### src/rtl/fft_sched_pkg.sv
// rtl/fft_sched_pkg.sv - shared types, defaults and helpers for the FFT job scheduler
package fft_sched_pkg;

  typedef enum logic [1:0] {IDLE, START, LOAD, WAIT} sched_state_t;

  localparam int FFT_SIZE_DEF   = 256;
  localparam int ADDR_WIDTH_DEF = 8;
  localparam int DATA_WIDTH_DEF = 16;

  // Width of an encoded requester index; never narrower than one bit.
  function automatic int id_width(input int n);
    return (n <= 2) ? 1 : $clog2(n);
  endfunction

endpackage

### src/rtl/fft_rr_arbiter.sv
// rtl/fft_rr_arbiter.sv - round-robin pick with a pointer register that advances past the finished owner
module fft_rr_arbiter
  import fft_sched_pkg::*;
#(
  parameter int NUM_REQ = 4,
  localparam int IDW = id_width(NUM_REQ)
) (
  input  logic               clk,
  input  logic               rst,
  input  logic [NUM_REQ-1:0] req,
  input  logic               adv,
  input  logic [IDW-1:0]     adv_id,
  output logic [NUM_REQ-1:0] gnt,
  output logic [IDW-1:0]     gnt_id,
  output logic               gnt_any
);

  logic [IDW-1:0] ptr;

  always_ff @(posedge clk) begin
    if (rst) begin
      ptr <= '0;
    end else if (adv) begin
      ptr <= (adv_id == IDW'(NUM_REQ - 1)) ? '0 : adv_id + IDW'(1);
    end
  end

  // First pass covers ptr..top, second pass wraps around to the bottom.
  always_comb begin
    gnt_any = 1'b0;
    gnt_id  = '0;
    for (int j = 0; j < NUM_REQ; j++) begin
      if (!gnt_any && req[j] && (j >= int'(ptr))) begin
        gnt_any = 1'b1;
        gnt_id  = IDW'(j);
      end
    end
    for (int j = 0; j < NUM_REQ; j++) begin
      if (!gnt_any && req[j]) begin
        gnt_any = 1'b1;
        gnt_id  = IDW'(j);
      end
    end
    gnt = gnt_any ? (NUM_REQ'(1) << gnt_id) : '0;
  end

endmodule

### src/rtl/fft_job_scheduler.sv
// rtl/fft_job_scheduler.sv - shares one FFT engine among NUM_REQ requesters, one job at a time
// Defining FFT_SCHED_STATS_EN adds the saturating completed-job counter on job_count.
module fft_job_scheduler
  import fft_sched_pkg::*;
#(
  parameter int NUM_REQ        = 4,
  parameter int DATA_WIDTH     = DATA_WIDTH_DEF,
  parameter int FFT_SIZE       = FFT_SIZE_DEF,
  parameter int ADDR_WIDTH     = ADDR_WIDTH_DEF,
  parameter int TIMEOUT_CYCLES = 8192,
  localparam int IDW = id_width(NUM_REQ),
  localparam int LCW = ADDR_WIDTH + 1,
  localparam int WCW = $clog2(TIMEOUT_CYCLES) + 1
) (
  input  logic                  clk,
  input  logic                  rst,
  input  logic [NUM_REQ-1:0]    req,
  output logic [NUM_REQ-1:0]    grant,
  input  logic [DATA_WIDTH-1:0] in_real,
  input  logic [DATA_WIDTH-1:0] in_imag,
  input  logic                  in_valid,
  output logic                  in_ready,
  output logic                  eng_start,
  output logic [DATA_WIDTH-1:0] eng_in_real,
  output logic [DATA_WIDTH-1:0] eng_in_imag,
  output logic [ADDR_WIDTH-1:0] eng_in_addr,
  output logic                  eng_in_valid,
  input  logic                  eng_busy,
  input  logic                  eng_done,
  input  logic [DATA_WIDTH-1:0] eng_out_real,
  input  logic [DATA_WIDTH-1:0] eng_out_imag,
  input  logic [ADDR_WIDTH-1:0] eng_out_addr,
  input  logic                  eng_out_valid,
  output logic [DATA_WIDTH-1:0] out_real,
  output logic [DATA_WIDTH-1:0] out_imag,
  output logic [ADDR_WIDTH-1:0] out_addr,
  output logic                  out_valid,
  output logic [IDW-1:0]        out_id,
  output logic                  job_done,
  output logic                  err_timeout,
  output logic [15:0]           job_count
);

  sched_state_t       state, state_nxt;
  logic [IDW-1:0]     owner;
  logic [LCW-1:0]     load_cnt;
  logic [WCW-1:0]     wait_cnt;
  logic [NUM_REQ-1:0] arb_gnt;
  logic [IDW-1:0]     arb_id;
  logic               arb_any, arb_adv, launch, accept, expired;

  fft_rr_arbiter #(.NUM_REQ(NUM_REQ)) u_arb (
    .clk    (clk),
    .rst    (rst),
    .req    (req),
    .adv    (arb_adv),
    .adv_id (owner),
    .gnt    (arb_gnt),
    .gnt_id (arb_id),
    .gnt_any(arb_any)
  );

  always_ff @(posedge clk) begin
    if (rst) state <= IDLE;
    else     state <= state_nxt;
  end

  // An engine still busy from an aborted job is never handed a new start.
  always_comb begin
    state_nxt = state;
    in_ready  = 1'b0;
    arb_adv   = 1'b0;
    launch    = 1'b0;
    accept    = 1'b0;
    expired   = (wait_cnt == WCW'(TIMEOUT_CYCLES - 1));
    case (state)
      IDLE: begin
        launch = arb_any && !eng_busy;
        if (launch) state_nxt = START;
      end
      START: state_nxt = LOAD;
      LOAD: begin
        in_ready = 1'b1;
        accept   = in_valid;
        if (accept && load_cnt == LCW'(FFT_SIZE - 1)) state_nxt = WAIT;
      end
      WAIT: begin
        if (eng_done || expired) begin
          state_nxt = IDLE;
          arb_adv   = 1'b1;
        end
      end
      default: state_nxt = IDLE;
    endcase
  end

  always_ff @(posedge clk) begin
    if (rst) begin
      grant        <= '0;
      owner        <= '0;
      eng_start    <= 1'b0;
      eng_in_real  <= '0;
      eng_in_imag  <= '0;
      eng_in_addr  <= '0;
      eng_in_valid <= 1'b0;
      out_real     <= '0;
      out_imag     <= '0;
      out_addr     <= '0;
      out_valid    <= 1'b0;
      out_id       <= '0;
      job_done     <= 1'b0;
      err_timeout  <= 1'b0;
      load_cnt     <= '0;
      wait_cnt     <= '0;
    end else begin
      eng_start    <= 1'b0;
      eng_in_valid <= 1'b0;
      out_valid    <= 1'b0;
      job_done     <= 1'b0;
      case (state)
        IDLE: begin
          if (launch) begin
            grant <= arb_gnt;
            owner <= arb_id;
          end
        end
        START: begin
          eng_start   <= 1'b1;
          load_cnt    <= '0;
          err_timeout <= 1'b0;
        end
        LOAD: begin
          wait_cnt <= '0;
          if (accept) begin
            eng_in_real  <= in_real;
            eng_in_imag  <= in_imag;
            eng_in_addr  <= load_cnt[ADDR_WIDTH-1:0];
            eng_in_valid <= 1'b1;
            load_cnt     <= load_cnt + LCW'(1);
          end
        end
        WAIT: begin
          out_real  <= eng_out_real;
          out_imag  <= eng_out_imag;
          out_addr  <= eng_out_addr;
          out_valid <= eng_out_valid;
          out_id    <= owner;
          if (eng_done) begin
            job_done <= 1'b1;
            grant    <= '0;
          end else if (expired) begin
            err_timeout <= 1'b1;
            grant       <= '0;
          end else begin
            wait_cnt <= wait_cnt + WCW'(1);
          end
        end
        default: ;
      endcase
    end
  end

`ifdef FFT_SCHED_STATS_EN
  logic [15:0] job_cnt_q;
  always_ff @(posedge clk) begin
    if (rst) job_cnt_q <= '0;
    else if (state == WAIT && eng_done && job_cnt_q != 16'hFFFF) job_cnt_q <= job_cnt_q + 16'd1;
  end
  assign job_count = job_cnt_q;
`else
  assign job_count = '0;
`endif

endmodule
### config.mk
export PLATFORM = asap7
export DESIGN_NAME = fft_job_scheduler
export DESIGN_NICKNAME = d
export VERILOG_FILES = /design/src/rtl/fft_sched_pkg.sv /design/src/rtl/fft_rr_arbiter.sv /design/src/rtl/fft_job_scheduler.sv
export SDC_FILE = /design/constraint.sdc
export NUM_CORES = 1
export LEC_CHECK = 0
export ABC_AREA = 1
export BUFFER_PORTS_ARGS = -buffer_cell BUFx2_ASAP7_75t_R
export CORE_ASPECT_RATIO = 0.6
export CORE_MARGIN = 1.2
export CORE_UTILIZATION = 39
export CORNER = BC
export CTS_BUF_LIST = BUFx4_ASAP7_75t_R
export DETAILED_ROUTE_END_ITERATION = 8
export PLACE_DENSITY_LB_ADDON = 0.12
export SLEW_MARGIN = 40
export SYNTH_ARGS = -nofsm -noshare
export SYNTH_HDL_FRONTEND = slang
export SYNTH_SLANG_ARGS = --single-unit
### constraint.sdc
# times in ps, capacitances in fF
create_clock -name clk -period 440 [get_ports clk]
set_clock_uncertainty 10 [all_clocks]
set_input_delay 66 -clock clk [delete_from_list [all_inputs] [get_ports clk]]
set_output_delay 66 -clock clk [all_outputs]
set_load 10 [all_outputs]
* Word level (Yosys, flattened, before mapping)
Cells that the tools add are included.
** Operators by class
- Equality and inequality tests :: 15
- Bitwise logic cells :: 2
- Add/subtract/negate cells :: 3
- Reduce and logical (&&, ||, !) cells :: 35
- Mux-type cells :: 41
- Shift operators :: 1
- Magnitude comparators :: 3
** Operators with widths (count)
- 14-bit 2-to-1 mux :: 2
- 14-bit case mux with 2 select lines :: 1
- 2-bit 2-to-1 mux :: 10
- 1-bit 2-to-1 mux :: 19
- 9-bit case mux with 2 select lines :: 1
- 4-bit 2-to-1 mux :: 4
- 2-bit inequality test, second input constant :: 8
- 14-bit by 1-bit adder with 14-bit output, second input constant :: 1
- 14-bit by 13-bit equality test with 1-bit output, second input constant :: 1
- 1-bit logical AND :: 12
- 3-bit AND reduction :: 4
- 9-bit by 1-bit adder with 9-bit output, second input constant :: 1
- 9-bit by 8-bit equality test with 1-bit output, second input constant :: 1
- 9-bit 2-to-1 mux :: 1
- 1-bit zero test :: 8
- 2-bit case mux with 4 select lines :: 1
- 4-bit case mux with 2 select lines :: 1
- 2-bit nonzero test :: 4
- 2-bit equality test, second input constant :: 3
- 2-bit AND reduction :: 3
- 1-bit by 2-bit >= comparator with 1-bit output, first input constant :: 2
- 2-bit OR reduction :: 2
- 1-bit by 2-bit << shifter with 4-bit output, first input constant :: 1
- 3-bit inequality test, second input constant :: 1
- 7 further kinds :: 8
** Word-level totals
- Register bits :: 120
- Bits of input ports :: 82
- Logic and storage cells :: 118

* Logic depth before layout (Yosys ltp)
Gate-level depths: netlist of the first run.
- Word-level depth :: 30
- Depth in mapped cells :: 9
- Gate-level depth less buffers :: 8

* Cells and area by module
Synthesis of the first run repeated with hierarchy kept, for this count alone.
** Second synthesis, totals
- Cells, all modules :: 668
- Area total of the unflattened synthesis :: 81.677 sq um
** By module, submodules not included
- fft_job_scheduler :: instances 1, area an instance 77.434 sq um, cells each 630, seq. area each 34.409 sq um
- fft_rr_arbiter :: instances 1, area an instance 4.243 sq um, cells each 38, seq. area each 0.583 sq um

* Worst setup path before layout of the first run
OpenSTA, ideal clock, no wires.
- Path kind :: register -> register
- Start :: register wait_cnt[0]
- End :: register state[1]
- Setup time :: 15.3 ps
- Period minus slack after synthesis :: 212.0 ps
- Slack :: 228.0 ps
- Path buffers :: 0
- Arrival time :: 186.7 ps
- Required time :: 414.7 ps
- Stages on the path, launching flop included :: 8
- Cells stage by stage :: DFFHQNx1 > NOR2x2 > NAND2x2 > NOR2x2 > NAND3x2 > OAI21x1 > NAND2x2 > AND3x2
** On the way
- Longest elaborated chain between the ends :: 4
** RTL lines
- start: declaration :: line fft_job_scheduler.sv:47 : logic [WCW-1:0] wait_cnt;
- start signal: assignment :: line fft_job_scheduler.sv:155 : wait_cnt <= wait_cnt + WCW'(1);
- 14-bit by 13-bit equality test with 1-bit output :: line fft_job_scheduler.sv:75 : expired = (wait_cnt == WCW'(TIMEOUT_CYCLES - 1));
- 1-bit logical OR :: line fft_job_scheduler.sv:88 : if (eng_done || expired) begin
- 2-bit inequality test (no line)
- 3-bit AND reduction (no line)
- end signal: assignment :: line fft_job_scheduler.sv:65 : else state <= state_nxt;
- end: declaration :: line fft_job_scheduler.sv:44 : sched_state_t state, state_nxt;
No other way between the ends.
A chain may end at the register's enable or synchronous reset.

* Worst setup path after layout of the first run
- Start :: register state[1]
- End :: register load_cnt[5]
** On the way
- Longest elaborated chain between the ends :: 4
- Elaborated cells on any way between the ends :: 7
- Those cells by class :: 3 x eq/ne; 2 x mux; 2 x reduce/logical
** RTL lines
- 2-bit equality test :: line fft_job_scheduler.sv:76, fft_job_scheduler.sv:120
- 1-bit 2-to-1 mux :: line fft_job_scheduler.sv:76 : case (state)
- 2-bit inequality test (no line)
- 2-bit AND reduction (no line)
- end signal: assignment :: line fft_job_scheduler.sv:139 : load_cnt <= load_cnt + LCW'(1);
- end: declaration :: line fft_job_scheduler.sv:46 : logic [LCW-1:0] load_cnt;
Several ways; a longest one is shown, not always the timed one.

==> flow_summary_export.csv, run 1 <==
group,metric,value,unit
global_routing,grt_max_degree,48,
layout,drive_above_1_share,49.3,%
layout,antennaDiodeCount,0,
worst_setup_path,r2r_cells,7,
floorplan,io-pin-count,190,
synthesis,syn_area_per_cell,0.124,um^2
timing,finalSetupViolations,0,
synthesis,synthesis.area,81.2,um^2
layout,register_area,35.0,um^2
global_routing,grt_pass1_vias,5460,
cts,cts_buffers,17,
drt,vias_per_cell,6.51,
worst_setup_path,crit_end,"load_cnt[5]$_SDFFE_PP0P_",
layout,final_cell_mix,"173 x BUFx2, 161 x OA21x2, 128 x INVx1, 120 x DFFHQNx1, 48 x NAND2x1",
timing,fin_crit_sh,76.6,%
placement,place_hpwl,1.37,mm
drt,drtAntennaViolNets,0,
drt,drt_iter0_markers,79,
global_routing,busiest_layer,"M2",
worst_setup_path,worstSetupStartpoint,"state[1]$_SDFFE_PP0P_",
drt,via_count,5896,
layout,fillers,1072,
timing,slew_violations,0,
worst_setup_path,start_kind,"flop",
worst_setup_path,r2r_end,"load_cnt[5]$_SDFFE_PP0P_",
drt,wl,1.85,mm
cts,tritoncts,"done",
drt,drcViolationCount,0,
synthesis,ys_ff_latch,120,
layout,mostFrequentLayoutCell,"BUFx2",
global_routing,grt_pass1_wl,2.84,mm
run,cap_violations,0,
timing,tns,0,ps
cts,clockBufferDepth,2,
floorplan,initial_core_util,40.5,%
cts,clock_sinks,120,
timing,hold_violations,0,
timing,slew-limit-headroom,58.5,%
cts,cts.htree.levels,4,
floorplan,die_area,286,um^2
worst_setup_path,crit_fanout,46,
cts,cts_hold_buf,0,
drt,wl_m4,269,um
cts,postCtsSetupRepairBufs,0,
worst_setup_path,cp.arrival,373,ps
timing,rsz0062_at_grt,"false",
synthesis,yosysWarnings,1,
worst_setup_path,worstPathRequired,476,ps
placement,portBuffers,173,
floorplan,die_w,21.0,um
outcome,status,"completed",
floorplan,core_area,201,um^2
floorplan,die_y,13.6,um
layout,multi_input_area,36.4,um^2
layout,fin_util,47.9,%
cts,ctsRootBufferMaster,"BUFx4",
cts,worstSkewPairLatency,55,ps
power,power,0.000931,W
global_routing,grtUsagem3,12.7,%
drt,dr.pass1.iters,3,
synthesis,ys_types,30,
global_routing,grtUsagem2,18.0,%
worst_setup_path,r2r_slack,103,ps
drt,wl_m3,711,um
min_path,holdCritPathClass,"in -> reg",
cts,cts-resized-gates,0,
worst_setup_path,setup.worst_path.class,"reg -> reg",
drt,wl_m2,780,um
power,p_leak,63.3,nW
timing,worstMarginPinSlew,133,ps
timing,timing.fmax,2.97,GHz
layout,area_delta_synth_final,18.2,%
global_routing,m4_usage,6.06,%
drt,wl_per_cell,2.04,um
global_routing,overflow,0,
global_routing,globalRouteTotalUtil,7.98,%
power,powerDensity,9700,mW/mm^2
layout,num-nets-final,896,
power,irDropWorstVdd,1.86,mV
synthesis,syn_inst,653,
synthesis,seq_area_frac_synth,43.1,%
worst_setup_path,cp-end-kind,"flop",
placement,place_congestion,0.528,
cts,clk_pin_slew_worst_paths,17,ps
timing,finalCriticalPeriod,337,ps
floorplan,rows,40,
worst_setup_path,timing.rr.start,"state[1]$_SDFFE_PP0P_",
kinds of logic after synthesis:
| family | count (synthesis) | share of synthesized area (%) |
|---|---|---|
| compound gates | 220 | 28.2 |
| buf+inv | 182 | 12.1 |
| xor+xnor | 5 | 0.987 |
| simple gates | 125 | 15.5 |
| other cells | 1 | 0.0538 |
| flops | 120 | 43.1 |
how the worst min path moves through the flow:
stage | startpoint | endpoint | slack, ps | cells past startpoint
detailed placement | out_id[1]$_SDFFE_PP0P_ | out_id[1]$_SDFFE_PP0P_ | 27 | 1
floorplan | out_id[1]$_SDFFE_PP0P_ | out_id[1]$_SDFFE_PP0P_ | 25 | 1
CTS | eng_out_valid | out_valid$_SDFF_PP0_ | 7 | 2
global route | eng_out_valid | out_valid$_SDFF_PP0_ | 7 | 2
finish | eng_out_valid | out_valid$_SDFF_PP0_ | 11 | 2
global placement | out_id[1]$_SDFFE_PP0P_ | out_id[1]$_SDFFE_PP0P_ | 26 | 1
where the power goes:
part           switching, W  internal (W)  total [W]
logic              0.000136     0.0000701   0.000206
registers        0.00000814      0.000440   0.000448
clock network      0.000170      0.000107   0.000277
final cells by class:
type / instances / share of cell area, %
Multi-Input combinational cell: 350 / 37.9
Inverter: 131 / 6.01
Sequential cell: 120 / 36.4
Timing Repair Buffer: 178 / 13.6
Tie cell: 16 / 0.729
Clock buffer: 17 / 1.81
Tap cell: 80 / 2.43
Clock inverter: 14 / 1.09
Yosys cell counts:
master    count  area share (%)
OA211x2       3            0.43
NAND3x1       5            0.99
AO21x1       15             1.6
AND4x2        1            0.14
OR4x1         1            0.13
AND2x2        9            0.97
INVx1       129             6.9
OR2x2         2            0.22
NAND2x1      48             5.2
NOR2x1       26             2.8
AOI211x1      1            0.22
NOR3x2        1            0.36
NOR2x2        6             1.1
AND4x1        3            0.38
BUFx3         3            0.32
BUFx6f        3            0.54
NAND3x2       2            0.72
DFFHQNx1    120              43
AOI21x1      30             4.3
NAND2x2       3            0.54
AND3x1       15             1.6
INVx2         2            0.14
OA21x2      161              20
OAI21x1      10             1.4
XOR2x2        5            0.99
NOR3x1        1            0.20
TIELOx1       1           0.054
AND3x2        2            0.25
BUFx2        44             3.9
BUFx8         1            0.22
routing by layer:
metal	vias to the layer above	share of wire (%)
M7	-	0
M6	0	0
M5	0	4.8
M4	115	15
M3	350	38
M2	3082	42
M1	2349	-
stage by stage:
step | instances | setup slack, ps | hold WS [ps] | instance area (um^2)
final | 906 | 103 | 11.0 | 96.1
after global routing | 906 | 88.3 | 6.64 | 96.1
after CTS | 906 | 109 | 7.17 | 96.1
after detailed placement | 875 | 108 | 27.1 | 93.3
after global placement | 875 | 110 | 26.1 | 93.3
after floorplan | 668 | 228 | 25.1 | 81.9
flip-flops by register name, summed over array words and instances, names as in the netlist, 4 cells and up:
signal,count
eng_in_imag,16
eng_in_real,16
out_imag,16
out_real,16
wait_cnt,14
load_cnt,9
eng_in_addr,8
out_addr,8
grant,4
critical path, cell delays in order (launching register included):
cell      delay, ps
DFFHQNx1         60
INVx2            21
AND3x1           22
BUFx3            39
INVx2            63
NAND2x1          40
AND3x1           28
OA211x2          21
Power figures use the tool's default switching activity.
==> run 2, diff against run 1 <==
- ABC_AREA: 1 -> 0
- clock period: 440 -> 315 ps (I/O delays scaled with it)
==> flow_summary_export.csv, run 2 <==
group,metric,value,unit
outcome,status,"completed",
floorplan,core_area,198,um^2
synthesis,synth.most_common_cell,"INVx1",
cts,cts-resized-gates,0,
power,irDropWorstVdd,3.41,mV
synthesis,seq_area_frac_synth,44.2,%
synthesis,yosys-top-cells-area,"DFFHQNx1 44%, OA211x2 14%, INVx1 6.8%",
floorplan,die_y,13.4,um
worst_setup_path,r2r_slack,65,ps
placement,place_hpwl,1.31,mm
layout,mostFrequentLayoutCell,"BUFx2",
global_routing,overflow,0,
drt,wl_per_cell,2.07,um
layout,antennaDiodeCount,0,
layout,drive_above_1_share,48.1,%
synthesis,synthesis.area,79.3,um^2
global_routing,grt_pass1_wl,2.79,mm
global_routing,grt_max_degree,55,
cts,tritoncts,"done",
synthesis,synthFlopType,"DFFHQNx1",
placement,portBuffers,173,
drt,wl_m2,789,um
cts,cts_buffers,17,
synthesis,ys_ff_latch,120,
cts,postCtsSetupRepairBufs,0,
synthesis,syn_area_per_cell,0.125,um^2
timing,hold_violations,0,
cts,clock_sinks,120,
min_path,min_path_cells,3,
synthesis,yosysWarnings,1,
min_path,holdCritPathClass,"in -> reg",
cts,cts.htree.levels,4,
worst_setup_path,cp-end-kind,"output port",
min_path,min_to,"job_done$_SDFF_PP0_",
run,cap_violations,0,
placement,placed_cells,848,
synthesis,synth-async-reset-ratio,0,%
timing,fin_crit_sh,81.0,%
global_routing,globalRouteTotalUtil,7.78,%
global_routing,grt_pass1_vias,5641,
synthesis,syn_inst,632,
synthesis,ys_types,34,
worst_setup_path,worstPathRequired,258,ps
cts,clockBufferDepth,2,
worst_setup_path,cp.arrival,198,ps
timing,worstMarginPinSlew,110,ps
timing,slew_violations,0,
synthesis,synth_common_cells,"123 x INVx1, 120 x DFFHQNx1, 92 x OA211x2",
layout,final_cells,883,
timing,finalCriticalPeriod,255,ps
floorplan,die_w,20.8,um
layout,final_cell_mix,"176 x BUFx2, 122 x INVx1, 120 x DFFHQNx1, 92 x OA211x2, 53 x OR3x1",
floorplan,initial_core_util,40.0,%
worst_setup_path,start_kind,"flop",
drt,vias_per_cell,7.00,
drt,wl,1.83,mm
worst_setup_path,timing.rr.start,"wait_cnt[0]$_SDFFE_PP0P_",
worst_setup_path,setup.worst_path.class,"reg -> out",
drt,wl_m3,737,um
drt,via_count,6182,
drt,drtAntennaViolNets,0,
timing,slew-limit-headroom,65.6,%
worst_setup_path,r2r_cells,5,
cts,ctsRootBufferMaster,"BUFx4",
power,p_leak,61.5,nW
timing,rsz0062_at_grt,"false",
drt,wl_m4,188,um
floorplan,rows,40,
layout,num-nets-final,872,
floorplan,io-pin-count,190,
layout,area_delta_synth_final,18.7,%
timing,timing.hold.ws,10.7,ps
timing,finalSetupViolations,0,
floorplan,die_area,280,um^2
synthesis,synth_top_area_share,44.2,%
cts,worstSkewPairLatency,55,ps
min_path,hold_path_startpoint,"eng_done",
timing,fin_ws,59.8,ps
synthesis,yosysTopAreaCell,"DFFHQNx1",
worst_setup_path,r2r_end,"wait_cnt[11]$_SDFFE_PP0P_",
timing,tns,0,ps
timing,timing.fmax,3.92,GHz
power,powerDensity,13000,mW/mm^2
drt,drt_iter0_markers,160,
drt,dr.pass1.iters,4,
drt,drcViolationCount,0,
cts,clk_pin_slew_worst_paths,17,ps
placement,place_ws,63.6,ps
worst_setup_path,crit_fanout,13,
placement,place_congestion,0.572,
layout,fillers,1065,
==> run 2: cell count changes in the layout (fill, tap and decap cells not counted), sizes merged, moves of 10 or more <==
cell,change
OA211,+89
OA21,-146
AOI21,-20
NAND2,-37
NOR2,-17
BUF,+10
OR3,+56
OR2,+34
==> run 2: worst max-delay path, stage by stage, from the launching register on <==
cell      delay [ps]
DFFHQNx1          66
AND2x2            41
BUFx2             31
==> run 2: layout make-up <==
cell class / instances / area [um^2] / area share (%)
flip-flops and latches: 120 / 35.0 / 37.2
clock inverters: 13 / 0.991 / 1.05
inverters: 123 / 5.39 / 5.74
repair buffers: 186 / 13.8 / 14.6
clock buffers: 19 / 1.94 / 2.06
multi-input cells: 326 / 33.9 / 36.1
well taps: 80 / 2.33 / 2.48
tie cells: 16 / 0.700 / 0.744
==> run 2: worst max path at each step <==
| stage | startpoint | to | cells after the start |
|---|---|---|---|
| floorplan | wait_cnt[0]$_SDFFE_PP0P_ | wait_cnt[6]$_SDFFE_PP0P_ | 8 |
| global placement | wait_cnt[0]$_SDFFE_PP0P_ | wait_cnt[8]$_SDFFE_PP0P_ | 5 |
| detailed placement | wait_cnt[0]$_SDFFE_PP0P_ | wait_cnt[8]$_SDFFE_PP0P_ | 5 |
| CTS | state[0]$_SDFFE_PP0P_ | in_ready | 2 |
| global route | state[0]$_SDFFE_PP0P_ | in_ready | 2 |
| finish | state[0]$_SDFFE_PP0P_ | in_ready | 2 |
==> run 2: timing repair <==
action	CTS	global route
endpoints found under the setup margin	0	0
hold endpoints to repair	2	1
hold buffers	2	1
==> run 2: cell families (layout without fill, tap and decap cells) <==
kind of cell	after synthesis	in the layout	synth area share, %
compound gates	160	160	23.5
xor+xnor	2	2	0.405
buf+inv	185	341	13.0
flops	120	120	44.2
other cells	1	16	0.0552
simple gates	164	164	18.9
==> run 2: metrics by stage <==
| step | utilization (%) | instance area [um^2] | total power (W) |
|---|---|---|---|
| after floorplan | - | 79.9 | 0.000803 |
| after global placement | 45.8 | 90.9 | 0.000847 |
| after detailed placement | 45.8 | 90.9 | 0.000848 |
| after CTS | 47.4 | 94.0 | 0.00124 |
| after global routing | 47.4 | 94.1 | 0.00126 |
| final | 47.4 | 94.1 | 0.00123 |
==> run 2: metal layers <==
layer,GRT usage [%],share of wire [%]
M7,0,0
M6,0,0
M5,3.55,6.1
M4,3.49,10
M3,12.6,40
M2,18.9,43
==> run 2: report_power, final <==
part / internal (W) / switching (W) / total, W / leakage, nW
logic: 0.0000723 / 0.000144 / 0.000217 / 39.6
registers: 0.000603 / 0.00000868 / 0.000611 / 19.7
clock network: 0.000164 / 0.000234 / 0.000398 / 2.13
total: 0.000839 / 0.000387 / 0.00123 / 61.5
==> run 3, diff against run 2 <==
- clock period: 315 -> 210 ps (I/O delays scaled with it)
==> flow_summary_export.csv, run 3 (synthesis results as in run 2) <==
group,metric,value,unit
power,powerDensity,18600,mW/mm^2
worst_setup_path,setup.worst_path.class,"reg -> reg",
layout,postLayoutCellArea,100,um^2
drt,vias_per_cell,6.64,
power,p_leak,68.3,nW
layout,register_area,35.0,um^2
cts,cts.htree.levels,4,
global_routing,grt_max_degree,46,
placement,place_congestion,0.574,
timing,slew_violations,0,
layout,multi_input_area,34.0,um^2
timing,fin_ws,4.49,ps
worst_setup_path,cp.arrival,241,ps
layout,final_cells,956,
min_path,min_path_cells,3,
drt,wl_per_cell,1.92,um
global_routing,globalRouteTotalUtil,7.84,%
floorplan,die_w,20.8,um
drt,top_layer,"M5",
drt,wl_m2,807,um
layout,drive_above_1_share,52.6,%
layout,fin_util,50.6,%
timing,finalSetupViolations,0,
drt,via_count,6345,
timing,slew-limit-headroom,73.5,%
floorplan,initial_core_util,40.0,%
layout,antennaDiodeCount,0,
cts,cts_buffers,17,
drt,wl_m3,747,um
timing,worstMarginPinSlew,85.0,ps
worst_setup_path,start_kind,"flop",
timing,finalCriticalPeriod,206,ps
timing,timing.fmax,4.87,GHz
layout,num-nets-final,945,
power,irDropWorstVdd,5.71,mV
worst_setup_path,cp-end-kind,"flop",
layout,area_delta_synth_final,26.5,%
layout,final_cell_mix,"215 x BUFx2, 121 x INVx1, 119 x DFFHQNx1, 92 x OA211x2, 53 x OR3x1",
floorplan,io-pin-count,190,
global_routing,grt_pass1_vias,5717,
drt,drcViolationCount,0,
drt,wl_m4,177,um
worst_setup_path,r2r_cells,5,
min_path,holdCritPathClass,"in -> reg",
cts,clockBufferDepth,2,
cts,clock_sinks,120,
cts,worstSkewPairLatency,54,ps
floorplan,die_y,13.4,um
timing,fin_crit_sh,97.9,%
timing,hold_violations,0,
drt,wl,1.84,mm
global_routing,grt_pass1_wl,2.84,mm
worst_setup_path,worstPathRequired,245,ps
run,cap_violations,0,
floorplan,die_area,280,um^2
outcome,status,"completed",
drt,dr.pass1.iters,4,
cts,tritoncts,"done",
floorplan,rows,40,
placement,place_area,93.5,um^2
drt,drt_iter0_markers,158,
placement,placed_cells,875,
worst_setup_path,crit_fanout,8,
layout,fillers,1001,
layout,mostFrequentLayoutCell,"BUFx2",
cts,clk_pin_slew_worst_paths,17,ps
drt,drtAntennaViolNets,0,
placement,place_ws,-2.02,ps
cts,ctsRootBufferMaster,"BUFx4",
global_routing,overflow,0,
placement,place_hpwl,1.32,mm
placement,portBuffers,173,
timing,timing.hold.ws,3.14,ps
floorplan,core_area,198,um^2
-- run 3: worst max-delay path, stage by stage, from the launching register on --
cell,delay (ps)
DFFHQNx1,39
OR5x1,38
OR3x2,31
OA211x2,36
NOR2x2,14
AO221x2,26
-- run 3: cell type report --
type	count	area share (%)
Sequential cell	120	34.9
Clock inverter	13	1.00
Clock buffer	19	1.93
Multi-Input combinational cell	326	33.9
Tap cell	80	2.33
Tie cell	16	0.698
Inverter	123	5.39
Timing Repair Buffer	259	19.8
-- run 3: stage by stage --
| stage | power (W) | TNS [ps] |
|---|---|---|
| after global routing | 0.00192 | -0.679 |
| final | 0.00187 | 0 |
| after global placement | 0.00128 | -1.20 |
| after CTS | 0.00186 | 0 |
| after detailed placement | 0.00128 | -5.61 |
| after floorplan | 0.00120 | -150 |
-- run 3: final timing paths --
kind                                  start                        to  slack, ps
setup / recovery  wait_cnt[10]$_SDFFE_PP0P_  wait_cnt[8]$_SDFFE_PP0P_          4
hold / removal              eng_out_addr[5]  out_addr[5]$_SDFFE_PP0P_          3
hold reg to reg    err_timeout$_SDFFE_PP0P_  err_timeout$_SDFFE_PP0P_         28
setup reg to reg  wait_cnt[10]$_SDFFE_PP0P_  wait_cnt[8]$_SDFFE_PP0P_          4
-- run 3: power by group --
| part | leakage [nW] | switching, W | internal [W] |
|---|---|---|---|
| combinational | 46.4 | 0.000225 | 0.000131 |
| clock | 2.15 | 0.000353 | 0.000246 |
| sequential | 19.8 | 0.0000108 | 0.000904 |
| total | 68.3 | 0.000589 | 0.00128 |
-- run 3: repair_timing --
action | in CTS | in global routing
hold endpoints to repair | 7 | 34
pin swaps | 1 | 5
hold buffers | 9 | 34
gates resized for setup | 4 | 3
setup endpoints to repair | 4 | 5
setup buffers | 1 | 5
-- run 3: routing by layer --
metal	GRT usage, %	up-vias
M1	-	2553
M2	19.7	3253
M3	12.7	409
M4	3.26	130
M5	3.20	0
M6	0	0
M7	0	-
